==> config.mk <==
export PLATFORM = ihp-sg13g2
export DESIGN_NAME = error_report_arbiter_flat
export DESIGN_NICKNAME = d
export VERILOG_FILES = /design/src/rtl/error_report_arbiter_if.sv /design/src/rtl/error_report_arbiter.sv /design/src/flat_wrapper.sv
export SDC_FILE = /design/constraint.sdc
export NUM_CORES = 1
export LEC_CHECK = 0
export ABC_AREA = 1
export BUFFER_PORTS_ARGS = -buffer_cell sg13g2_buf_2
export CAP_MARGIN = 20
export CORE_ASPECT_RATIO = 1.25
export CORE_UTILIZATION = 50
export DETAILED_ROUTE_END_ITERATION = 16
export PLACE_DENSITY_LB_ADDON = 0.05
export SYNTH_ARGS = -nofsm -noshare
export SYNTH_HDL_FRONTEND = slang
export SYNTH_SLANG_ARGS = --single-unit
==> constraint.sdc <==
create_clock -name CLK -period 2.2 [get_ports CLK]
set_clock_uncertainty 0.1 [all_clocks]
set_input_delay 0.44 -clock CLK [delete_from_list [all_inputs] [get_ports CLK]]
set_output_delay 0.44 -clock CLK [all_outputs]
set_load 0.01 [all_outputs]
==> src/rtl/error_report_arbiter_if.sv <==
// error_report_arbiter_if: source/FIFO-side bus of the error report arbiter.
// DROP_CNT exists only when ERR_ARB_DROP_CNT_EN is defined.
interface error_report_arbiter_if #(
   parameter int N     = 4,
   parameter int EW    = 29,
   parameter int DEPTH = 64
);
   logic [N-1:0]               SRC_STB;
   logic [N*EW-1:0]            SRC_ECD;
   logic                       CONT_STB;
   logic                       FIFO_VALID;
   logic                       FIFO_ERD;
   logic                       OUT_STB;
   logic [EW-1:0]              OUT_ECD;
   logic [$clog2(DEPTH)-1:0]   CREDITS;
   logic [N-1:0]               OVF;
   logic                       OVF_CONT;
   logic                       OVF_CLR;
`ifdef ERR_ARB_DROP_CNT_EN
   logic [15:0]                DROP_CNT;
   modport slave (
      input  SRC_STB, SRC_ECD, CONT_STB, FIFO_VALID, FIFO_ERD, OVF_CLR,
      output OUT_STB, OUT_ECD, CREDITS, OVF, OVF_CONT, DROP_CNT
   );
   modport master (
      output SRC_STB, SRC_ECD, CONT_STB, FIFO_VALID, FIFO_ERD, OVF_CLR,
      input  OUT_STB, OUT_ECD, CREDITS, OVF, OVF_CONT, DROP_CNT
   );
`else
   modport slave (
      input  SRC_STB, SRC_ECD, CONT_STB, FIFO_VALID, FIFO_ERD, OVF_CLR,
      output OUT_STB, OUT_ECD, CREDITS, OVF, OVF_CONT
   );
   modport master (
      output SRC_STB, SRC_ECD, CONT_STB, FIFO_VALID, FIFO_ERD, OVF_CLR,
      input  OUT_STB, OUT_ECD, CREDITS, OVF, OVF_CONT
   );
`endif
endinterface

==> src/rtl/error_report_arbiter.sv <==
// error_report_arbiter: round-robin sharing of the FIFO core-error port among N sources,
// with strobe spacing and credit tracking. ERR_ARB_DROP_CNT_EN adds a saturating DROP_CNT.
module error_report_arbiter #(
   parameter int N     = 4,
   parameter int EW    = 29,
   parameter int DEPTH = 64
) (
   input logic                   CLK,
   input logic                   RESET,
   error_report_arbiter_if.slave bus
);
   localparam int CW = $clog2(DEPTH);
   localparam int RW = $clog2(N);
   localparam logic [RW:0] NV = (RW+1)'(N);
   localparam logic [CW:0] MAXC = (CW+1)'(DEPTH-1);

   logic [N-1:0]  pend_q, pend_d, rot, grant, load, drop, ovf_q, ovf_d;
   logic [EW-1:0] pend_ecd_q [N];
   logic [EW-1:0] out_ecd_q;
   logic [RW-1:0] rr_q, rr_d, off, grant_idx;
   logic [RW:0]   idx_sum, rr_sum;
   logic [CW-1:0] credits_q, credits_d;
   logic [CW:0]   cr_sum, cr_dec, cr_diff;
   logic          gap_q, out_stb_q, ovf_cont_q, ovf_cont_d, issue, found, inc, cont_drop;
`ifdef ERR_ARB_DROP_CNT_EN
   logic [15:0]   drop_cnt_q, drop_cnt_d;
   logic [16:0]   drop_sum;
`endif

   always_comb begin
      // rotate so bit 0 is the source at RR; first set bit is the grant offset
      rot = N'({pend_q, pend_q} >> rr_q);
      off = '0;
      found = 1'b0;
      for (int k = 0; k < N; k++) if (!found && rot[k]) begin found = 1'b1; off = RW'(k); end
      idx_sum = {1'b0, rr_q} + {1'b0, off};
      grant_idx = idx_sum >= NV ? RW'(idx_sum - NV) : idx_sum[RW-1:0];
      issue = |pend_q & ~gap_q & (credits_q != '0);
      grant = issue ? N'(1) << grant_idx : '0;
      load = bus.SRC_STB & (~pend_q | grant);
      drop = bus.SRC_STB & pend_q & ~grant;
      pend_d = load | (pend_q & ~grant);
      rr_sum = {1'b0, grant_idx} + (RW+1)'(1);
      rr_d = issue ? (rr_sum == NV ? '0 : rr_sum[RW-1:0]) : rr_q;
      inc = bus.FIFO_ERD & bus.FIFO_VALID;
      cont_drop = bus.CONT_STB & (credits_q == '0) & ~inc;
      cr_sum = {1'b0, credits_q} + (CW+1)'(inc);
      cr_dec = (CW+1)'(issue) + (CW+1)'(bus.CONT_STB);
      cr_diff = cr_sum - cr_dec;
      credits_d = cr_sum < cr_dec ? '0 : cr_diff > MAXC ? MAXC[CW-1:0] : cr_diff[CW-1:0];
      ovf_d = (bus.OVF_CLR ? '0 : ovf_q) | drop;
      ovf_cont_d = (bus.OVF_CLR ? 1'b0 : ovf_cont_q) | cont_drop;
`ifdef ERR_ARB_DROP_CNT_EN
      drop_sum = {1'b0, bus.OVF_CLR ? 16'd0 : drop_cnt_q} + 17'($countones(drop)) + 17'(cont_drop);
      drop_cnt_d = drop_sum[16] ? '1 : drop_sum[15:0];
`endif
   end

   always_ff @(posedge CLK or negedge RESET) begin
      if (!RESET) begin
         pend_q <= '0;
         for (int i = 0; i < N; i++) pend_ecd_q[i] <= '0;
         rr_q <= '0;
         gap_q <= 1'b0;
         out_stb_q <= 1'b0;
         out_ecd_q <= '0;
         credits_q <= MAXC[CW-1:0];
         ovf_q <= '0;
         ovf_cont_q <= 1'b0;
`ifdef ERR_ARB_DROP_CNT_EN
         drop_cnt_q <= '0;
`endif
      end else begin
         pend_q <= pend_d;
         for (int i = 0; i < N; i++) if (load[i]) pend_ecd_q[i] <= bus.SRC_ECD[i*EW +: EW];
         rr_q <= rr_d;
         gap_q <= issue;
         out_stb_q <= issue;
         if (issue) out_ecd_q <= pend_ecd_q[grant_idx];
         credits_q <= credits_d;
         ovf_q <= ovf_d;
         ovf_cont_q <= ovf_cont_d;
`ifdef ERR_ARB_DROP_CNT_EN
         drop_cnt_q <= drop_cnt_d;
`endif
      end
   end

   assign bus.OUT_STB = out_stb_q;
   assign bus.OUT_ECD = out_ecd_q;
   assign bus.CREDITS = credits_q;
   assign bus.OVF = ovf_q;
   assign bus.OVF_CONT = ovf_cont_q;
`ifdef ERR_ARB_DROP_CNT_EN
   assign bus.DROP_CNT = drop_cnt_q;
`endif
endmodule

==> src/flat_wrapper.sv <==
// flat-port wrapper written by rule: the top's interface ports become plain ports
module error_report_arbiter_flat 
#(
   parameter int N     = 4,
   parameter int EW    = 29,
   parameter int DEPTH = 64
)
  (CLK, RESET, bus_SRC_STB, bus_SRC_ECD, bus_CONT_STB, bus_FIFO_VALID, bus_FIFO_ERD, bus_OVF_CLR, bus_OUT_STB, bus_OUT_ECD, bus_CREDITS, bus_OVF, bus_OVF_CONT);
  error_report_arbiter_if #(.N(N), .EW(EW), .DEPTH(DEPTH)) bus_i ();
  input logic CLK;
  input logic RESET;
  input wire logic [$bits(bus_i.SRC_STB)-1:0] bus_SRC_STB;
  input wire logic [$bits(bus_i.SRC_ECD)-1:0] bus_SRC_ECD;
  input wire logic [$bits(bus_i.CONT_STB)-1:0] bus_CONT_STB;
  input wire logic [$bits(bus_i.FIFO_VALID)-1:0] bus_FIFO_VALID;
  input wire logic [$bits(bus_i.FIFO_ERD)-1:0] bus_FIFO_ERD;
  input wire logic [$bits(bus_i.OVF_CLR)-1:0] bus_OVF_CLR;
  output wire logic [$bits(bus_i.OUT_STB)-1:0] bus_OUT_STB;
  output wire logic [$bits(bus_i.OUT_ECD)-1:0] bus_OUT_ECD;
  output wire logic [$bits(bus_i.CREDITS)-1:0] bus_CREDITS;
  output wire logic [$bits(bus_i.OVF)-1:0] bus_OVF;
  output wire logic [$bits(bus_i.OVF_CONT)-1:0] bus_OVF_CONT;
  assign bus_i.SRC_STB = bus_SRC_STB;
  assign bus_i.SRC_ECD = bus_SRC_ECD;
  assign bus_i.CONT_STB = bus_CONT_STB;
  assign bus_i.FIFO_VALID = bus_FIFO_VALID;
  assign bus_i.FIFO_ERD = bus_FIFO_ERD;
  assign bus_i.OVF_CLR = bus_OVF_CLR;
  assign bus_OUT_STB = bus_i.OUT_STB;
  assign bus_OUT_ECD = bus_i.OUT_ECD;
  assign bus_CREDITS = bus_i.CREDITS;
  assign bus_OVF = bus_i.OVF;
  assign bus_OVF_CONT = bus_i.OVF_CONT;
  error_report_arbiter #(.N(N), .EW(EW), .DEPTH(DEPTH)) u_core (.CLK(CLK), .RESET(RESET), .bus(bus_i));
endmodule
==> results by group, run 1 <==
Outcome
  – Run status: complete, but fails checks
  – Violations in the final reports: max-fanout violations

Floorplanning
  – Well Taps: 0
  – Core Footprint: roughly 28000 sq um
  – Die W: between 150 and 200 um
  – Die height: between 200 and 250 um
  – Die area: 41900 sq um
  – Row count: between 40 and 50
  – Io pins: approximately 170
  – Initial core utilization: between 50% and 60%

Min path
  – Min-delay worst type: input pin to register

Routing
  – WL/cell: around 25 um
  – Drt drc: 0
  – DR vias: 6832
  – First-pass iteration count of the detailed router: 4
  – DR iter-0 viols: 287
  – Final wirelength: slightly above 30 mm
  – Via density: about 5.5
  – Antenna-violating nets left: 0

Timing
  – Minimum clock period: approximately 2000 ps
  – Final period utilization: 89.3%
  – Max-fanout violation count: 1
  – Fin. Hold Viols: 0
  – RSZ-0062 raised after global routing: false
  – Worst setup margin: about 240 ps
  – Worst-Margin Slew: between 200 and 300 ps
  – Setup violators final: 0
  – Slew Viols, Final: 0
  – Fmax: ~0.5 GHz
  – TNS Setup: 0 ps
  – Relative slew slack: approximately nine tenths

Critical path
  – Worst path max stage delay: between 200 and 250 ps
  – Crit. path cell count: 14
  – Reg2reg start: u_core.rr_q[1]$_DFFE_PN0P_
  – Reg2Reg Capture Point: u_core.pend_ecd_q[32]$_DFFE_PN0P_
  – Startpoint types: register
  – CP top delay family: simple AND/OR/NAND/NOR gates
  – Critical path endpoint category: register
  – Worst reg-to-reg setup slack: roughly 240 ps
  – Crit-path most repeated cell: nand2_1
  – Setup Crit Path Kind: register to register
  – Critical path data required time: around 2400 ps
  – Worst Path Arrival: roughly 2100 ps
  – FF-to-FF path depth: 14
  – Crit-path max FO: 7
  – CP max-delay cell: dfrbpq_1
  – Buf+Inv Stages, Crit Path: 3
  – Worst-path cell chain: buf_1 > nand3_1 > a21oi_2 > nand2_1 > nor2_1 > nand3_1 > nand2_1 > nand3_1 > nand2_1 > nand2_1 > buf_2 > buf_1 > nand2_1 > nand2_1
  – Crit. Startpoint: u_core.rr_q[1]$_DFFE_PN0P_
  – CP Capture Point: u_core.pend_ecd_q[32]$_DFFE_PN0P_

Placement
  – Placer Congestion: roughly 0.54
  – Inst Count DP: 1176
  – Placed inst area: ~16000 sq um
  – HPWL after detailed placement: approximately 24 mm
  – IO buf count: around 170
  – Pre-CTS setup slack: about 150 ps

Pwr
  – Leak pwr: 737 nW
  – Switching part of the total: 30.3%
  – Clock power frac: a little over a fifth
  – Worst IR Drop VDD: 11.1 mV
  – Comb pwr share: between 30% and 40%
  – Sw power: about 4.3 mW
  – Sequential power share: a little under half
  – Power Density: between 800 and 900 nW/um^2
  – Cell internal pwr: ~10 mW

Cells and area
  – Ant diodes: 0
  – Seq. cell area: approximately 8000 sq um
  – Fin cells: around 1200
  – Post-route cell area: between 15000 and 20000 sq um
  – Commonest non-fill, non-tap cell in the layout: nand2_1
  – Share of cells above drive strength 1: 20.3%
  – P&R area growth vs syn: 23.3%
  – Fill cells: about 1500
  – Final Util: between 60% and 70%
  – Highest-count cells in the layout ignoring fill and taps: nand2_1 (259), buf_2 (172), dfrbpq_1 (162)
  – Final #Nets: 1358
  – Footprint of the multi-input gates: approximately 5400 sq um

Synth
  – Synth top area share: between 50% and 60%
  – YS warnings: 1
  – Mapped Cells: around 950
  – Seq/Total Area, Yosys: around 55%
  – Synthesized net count: 1079
  – Leading area contributor after synthesis: dfrbpq_1
  – Largest cells by area after synthesis: dfrbpq_1 (55%), nand2_1 (13%), a21oi_1 (5.7%), nor2_1 (4.9%), nand3_1 (4.8%)
  – Cell Area, Synth: roughly 14000 sq um
  – Syn avg cell area: 15.1 sq um
  – #FFs+latches synth: approximately 160
  – Synth unique cells: 23

GRT
  – Largest net degree at the start of global routing: 17
  – Vias in the first global route: around 7100
  – First-pass GRT wire length: 47.2 mm
  – Total grt overflow: 0
  – Initial antenna violation count: 0
  – Total GRT Usage: ~10%

Clock network
  – # hold bufs at CTS: 0
  – Buffer type at the clock tree root: buf_8
  – H-tree depth: 5
  – Clock-pin slew on the worst setup and hold paths: 30 ps
  – Longest Clk Path Bufs: 3
  – Worst skew pair latency: between 300 and 400 ps
  – Clock sink count: 163
  – Cts bufs inserted: 49
  – CTS tree: built

Job
  – Maxcap violations: 0
-- worst reg2reg max path, stage delays in order, from the launching register on --
cell and delay, ps:
dfrbpq_1 240, buf_1 150, nand3_1 120, a21oi_2 100
nand2_1 80, nor2_1 100, nand3_1 100, nand2_1 60
nand3_1 70, nand2_1 110, nand2_1 210, buf_2 160
buf_1 130, nand2_1 60, nand2_1 40
-- worst min-delay path by stage --
stage	start	slack (ps)	cells after the start	to
finish	bus_SRC_ECD[90]	150	3	u_core.pend_ecd_q[3]$_DFFE_PN0P_
global route	bus_SRC_ECD[0]	120	3	u_core.pend_ecd_q[87]$_DFFE_PN0P_
CTS	bus_SRC_ECD[59]	130	3	u_core.pend_ecd_q[30]$_DFFE_PN0P_
detailed placement	u_core.pend_ecd_q[98]$_DFFE_PN0P_	180	2	u_core.pend_ecd_q[98]$_DFFE_PN0P_
global placement	u_core.pend_ecd_q[99]$_DFFE_PN0P_	170	2	u_core.pend_ecd_q[99]$_DFFE_PN0P_
floorplan	u_core.pend_ecd_q[105]$_DFFE_PN0P_	160	2	u_core.pend_ecd_q[105]$_DFFE_PN0P_
-- registers in the layout, summed over array words and instances (netlist names) --
| signal | count |
|---|---|
| u_core.bus.OVF_CONT | 1 |
| u_core.pend_ecd_q | 116 |
| u_core.pend_q | 4 |
| u_core.gap_q | 1 |
| u_core.bus.CREDITS | 6 |
| u_core.rr_q | 2 |
| u_core.bus.OVF | 4 |
| u_core.bus.OUT_ECD | 29 |
-- Yosys cell counts --
cell type and count:
a21oi_1 90, a21oi_2 1, a22oi_1 1, buf_1 29, buf_2 14, buf_4 8
buf_8 5, dfrbpq_1 163, inv_1 77, inv_4 2, inv_8 1, nand2_1 262
nand2_2 17, nand3_1 76, nand3b_1 1, nor2_1 97, nor2_2 2, nor2b_1 29
nor3_1 31, nor4_1 1, o21ai_1 38, xnor2_1 7, xor2_1 1
-- cell families after synthesis --
kind of cell	synth area share [%]
buffers and inverters	7.16
DFF	55.5
xor gates and xnor gates	0.807
and+or+nand+nor	28.3
AOI/OAI and AO/OA	8.25
-- layer usage --
layer | routed length, um | up-vias | global-route usage (%)
Metal1 | - | 3723 | -
Metal2 | 16100 | 3011 | 23.4
Metal3 | 13800 | 98 | 16.1
Metal4 | 648 | 0 | 0
Metal5 | 0 | - | 0
-- stage by stage --
stage          power, mW  hold WS, ps
3_3_place_gp        11.1          173
5_1_grt             15.2          115
6_report            14.3          148
4_1_cts             14.3          126
3_5_place_dp        11.2          176
2_1_floorplan       9.65          163
-- power groups by stage --
stage / Sequential, mW / Combinational (mW) / Clock (mW)
finish: 6.48 / 4.68 / 3.12
global route: 6.59 / 5.34 / 3.29
CTS: 6.49 / 4.68 / 3.15
detailed placement: 6.51 / 4.64 / 0
global placement: 6.51 / 4.56 / 0
floorplan: 6.43 / 3.22 / 0
-- cell type report --
| cell class | instances | area share (%) |
|---|---|---|
| Clock inverter | 3 | 0.0921 |
| Sequential cell | 163 | 45.0 |
| Inverter | 80 | 2.59 |
| Multi-Input combinational cell | 654 | 30.3 |
| Timing Repair Buffer | 284 | 13.5 |
| Clock buffer | 49 | 8.48 |
-- repair_timing --
action | 4_1_cts | 5_1_grt
gates resized for setup | 0 | 7
setup buffers | 0 | 5
endpoints found under the setup margin | 0 | 61
Note: power is estimated with default switching activity, not from simulation.
==> run 2, diff against run 1 <==
BUFFER_PORTS_ARGS = default   (was -buffer_cell sg13g2_buf_2)
DONT_BUFFER_PORTS = 1   (was default)
==> results by group, run 2 (synthesis gave the netlist of run 1 again) <==
Floorplanning
  – Well Taps: 0
  – Die W: around 190 um
  – Row count: slightly below 50
  – Die height: 225 um
  – Initial core utilization: between 50% and 60%
  – Die area: between 40000 and 50000 sq um
  – Core Footprint: between 20000 and 30000 sq um
  – Io pins: approximately 170

Timing
  – Fmax: between 0.4 and 0.5 GHz
  – Final period utilization: roughly 93%
  – Worst-Margin Slew: about 210 ps
  – Max-fanout violation count: 1
  – Relative slew slack: around nine tenths
  – Fin. Hold Viols: 0
  – Setup violators final: 0
  – Minimum clock period: 2050 ps
  – Worst setup margin: approximately 150 ps
  – Slew Viols, Final: 0

Placement
  – IO buf count: 0
  – Placer Congestion: 0.525
  – Pre-CTS setup slack: 105 ps
  – HPWL after detailed placement: 22.9 mm

Min path
  – Min-delay worst type: input pin to register

Critical path
  – FF-to-FF path depth: 16
  – Critical path data required time: roughly 2400 ps
  – Reg2reg start: u_core.rr_q[0]$_DFFE_PN0P_
  – Crit. Startpoint: u_core.rr_q[0]$_DFFE_PN0P_
  – CP max-delay cell: dfrbpq_1
  – Worst path max stage delay: about 300 ps
  – Startpoint types: register
  – Critical path endpoint category: register
  – Crit-path most repeated cell: nand2_1
  – Setup Crit Path Kind: register to register
  – Worst reg-to-reg setup slack: about 150 ps
  – Worst Path Arrival: 2200 ps
  – Worst-path cell chain: inv_8 > nand2_2 > nand2_2 > nand2_1 > nand2_1 > nor2_2 > nand3_1 > nand2_2 > nand2_1 > nand2_1 > nand3_1 > nand2_2 > buf_1 > buf_1 > nand3_1 > nand2_1
  – Reg2Reg Capture Point: u_core.pend_ecd_q[101]$_DFFE_PN0P_
  – Crit-path max FO: 8
  – CP Capture Point: u_core.pend_ecd_q[101]$_DFFE_PN0P_

Clock network
  – Clock sink count: 163
  – CTS tree: built
  – Cts bufs inserted: 49
  – Clock-pin slew on the worst setup and hold paths: approximately 30 ps
  – Worst skew pair latency: between 300 and 400 ps
  – Buffer type at the clock tree root: buf_8
  – Setup Buffers After CTS: 0
  – Longest Clk Path Bufs: 3
  – H-tree depth: 5

Cells and area
  – Commonest non-fill, non-tap cell in the layout: nand2_1
  – Max reg flops: 116
  – Final #Nets: 1140
  – Share of cells above drive strength 1: roughly 8.6%
  – P&R area growth vs syn: 10.3%
  – Top reg by flops: u_core.pend_ecd_q
  – Highest-count cells in the layout ignoring fill and taps: nand2_1 (258), dfrbpq_1 (163), nor2_1 (97)
  – Ant diodes: 0
  – Final Util: between 50 and 60%

Routing
  – WL/cell: 29.7 um
  – Antenna-violating nets left: 0
  – DR iter-0 viols: 306
  – Final wirelength: roughly 30 mm
  – Drt drc: 0
  – First-pass iteration count of the detailed router: 5
  – Via density: a little over 6
  – DR vias: roughly 6300

GRT
  – Largest net degree at the start of global routing: between 150 and 200
  – Total grt overflow: 0
  – Vias in the first global route: ~6600
  – First-pass GRT wire length: 45.7 mm
  – Total GRT Usage: 9.66%
  – Initial antenna violation count: 0

Outcome
  – Violations in the final reports: max-fanout violations
  – Run status: complete, but fails checks

Job
  – Maxcap violations: 0
## run 2: changes by cell type in the layout (fill, tap and decap cells not counted)
cell / before / now
nand2_1: 259 / 258
buf_1: 110 / 55
dfrbpq_2: 1 / 0
nand2_2: 20 / 21
dfrbpq_1: 162 / 163
buf_2: 172 / 8
buf_8: 33 / 34
## run 2: cell type report
| class | instances | area, sq um |
|---|---|---|
| Clock buffer | 49 | 1500 |
| Multi-Input combinational cell | 654 | 5390 |
| Timing Repair Buffer | 66 | 524 |
| Sequential cell | 163 | 7990 |
| Clock inverter | 3 | 16.3 |
| Fill cell | 1587 | 12100 |
| Inverter | 80 | 459 |
## run 2: metrics by stage
step                std cells  area [sq um]  TNS [ps]  hold WS, ps
finish                   1015         15900         0         76.4
global route             1015         15900     -6.08         54.2
CTS                      1015         15900         0         57.0
detailed placement        963         14300         0          176
global placement          963         14300         0          175
floorplan                 953         14400         0          163
## run 2: worst min path at each step
stage / from / endpoint / slack, ps / depth (start not counted)
detailed placement: u_core.pend_ecd_q[99]$_DFFE_PN0P_ / u_core.pend_ecd_q[99]$_DFFE_PN0P_ / 180 / 2
floorplan: u_core.pend_ecd_q[105]$_DFFE_PN0P_ / u_core.pend_ecd_q[105]$_DFFE_PN0P_ / 160 / 2
CTS: bus_SRC_ECD[82] / u_core.pend_ecd_q[53]$_DFFE_PN0P_ / 60 / 2
global route: bus_SRC_ECD[5] / u_core.pend_ecd_q[92]$_DFFE_PN0P_ / 50 / 2
global placement: u_core.pend_ecd_q[99]$_DFFE_PN0P_ / u_core.pend_ecd_q[99]$_DFFE_PN0P_ / 170 / 2
finish: bus_SRC_ECD[15] / u_core.pend_ecd_q[102]$_DFFE_PN0P_ / 80 / 2
## run 2: per-layer routing
layer   global-route usage, %  wire, um
Metal2                   23.4     15700
Metal3                   15.8     13700
Metal4                 0.0721       673
Metal5                      0        25
## run 2: what timing repair did
item / in CTS / in global routing
gates resized for setup: 0 / 5
hold buffers: 0 / 0
endpoints found under the setup margin: 0 / 58
## run 2: critical path, delay by kind of cell (launching register included)
kind,cells,cell delay [ps]
flops,1,300
simple gates,13,1100
buf+inv,3,430
Power of run 2 is left out: the tool's default activity adds up to more than one toggle a clock period on the data nets, which glitch-free logic cannot reach.
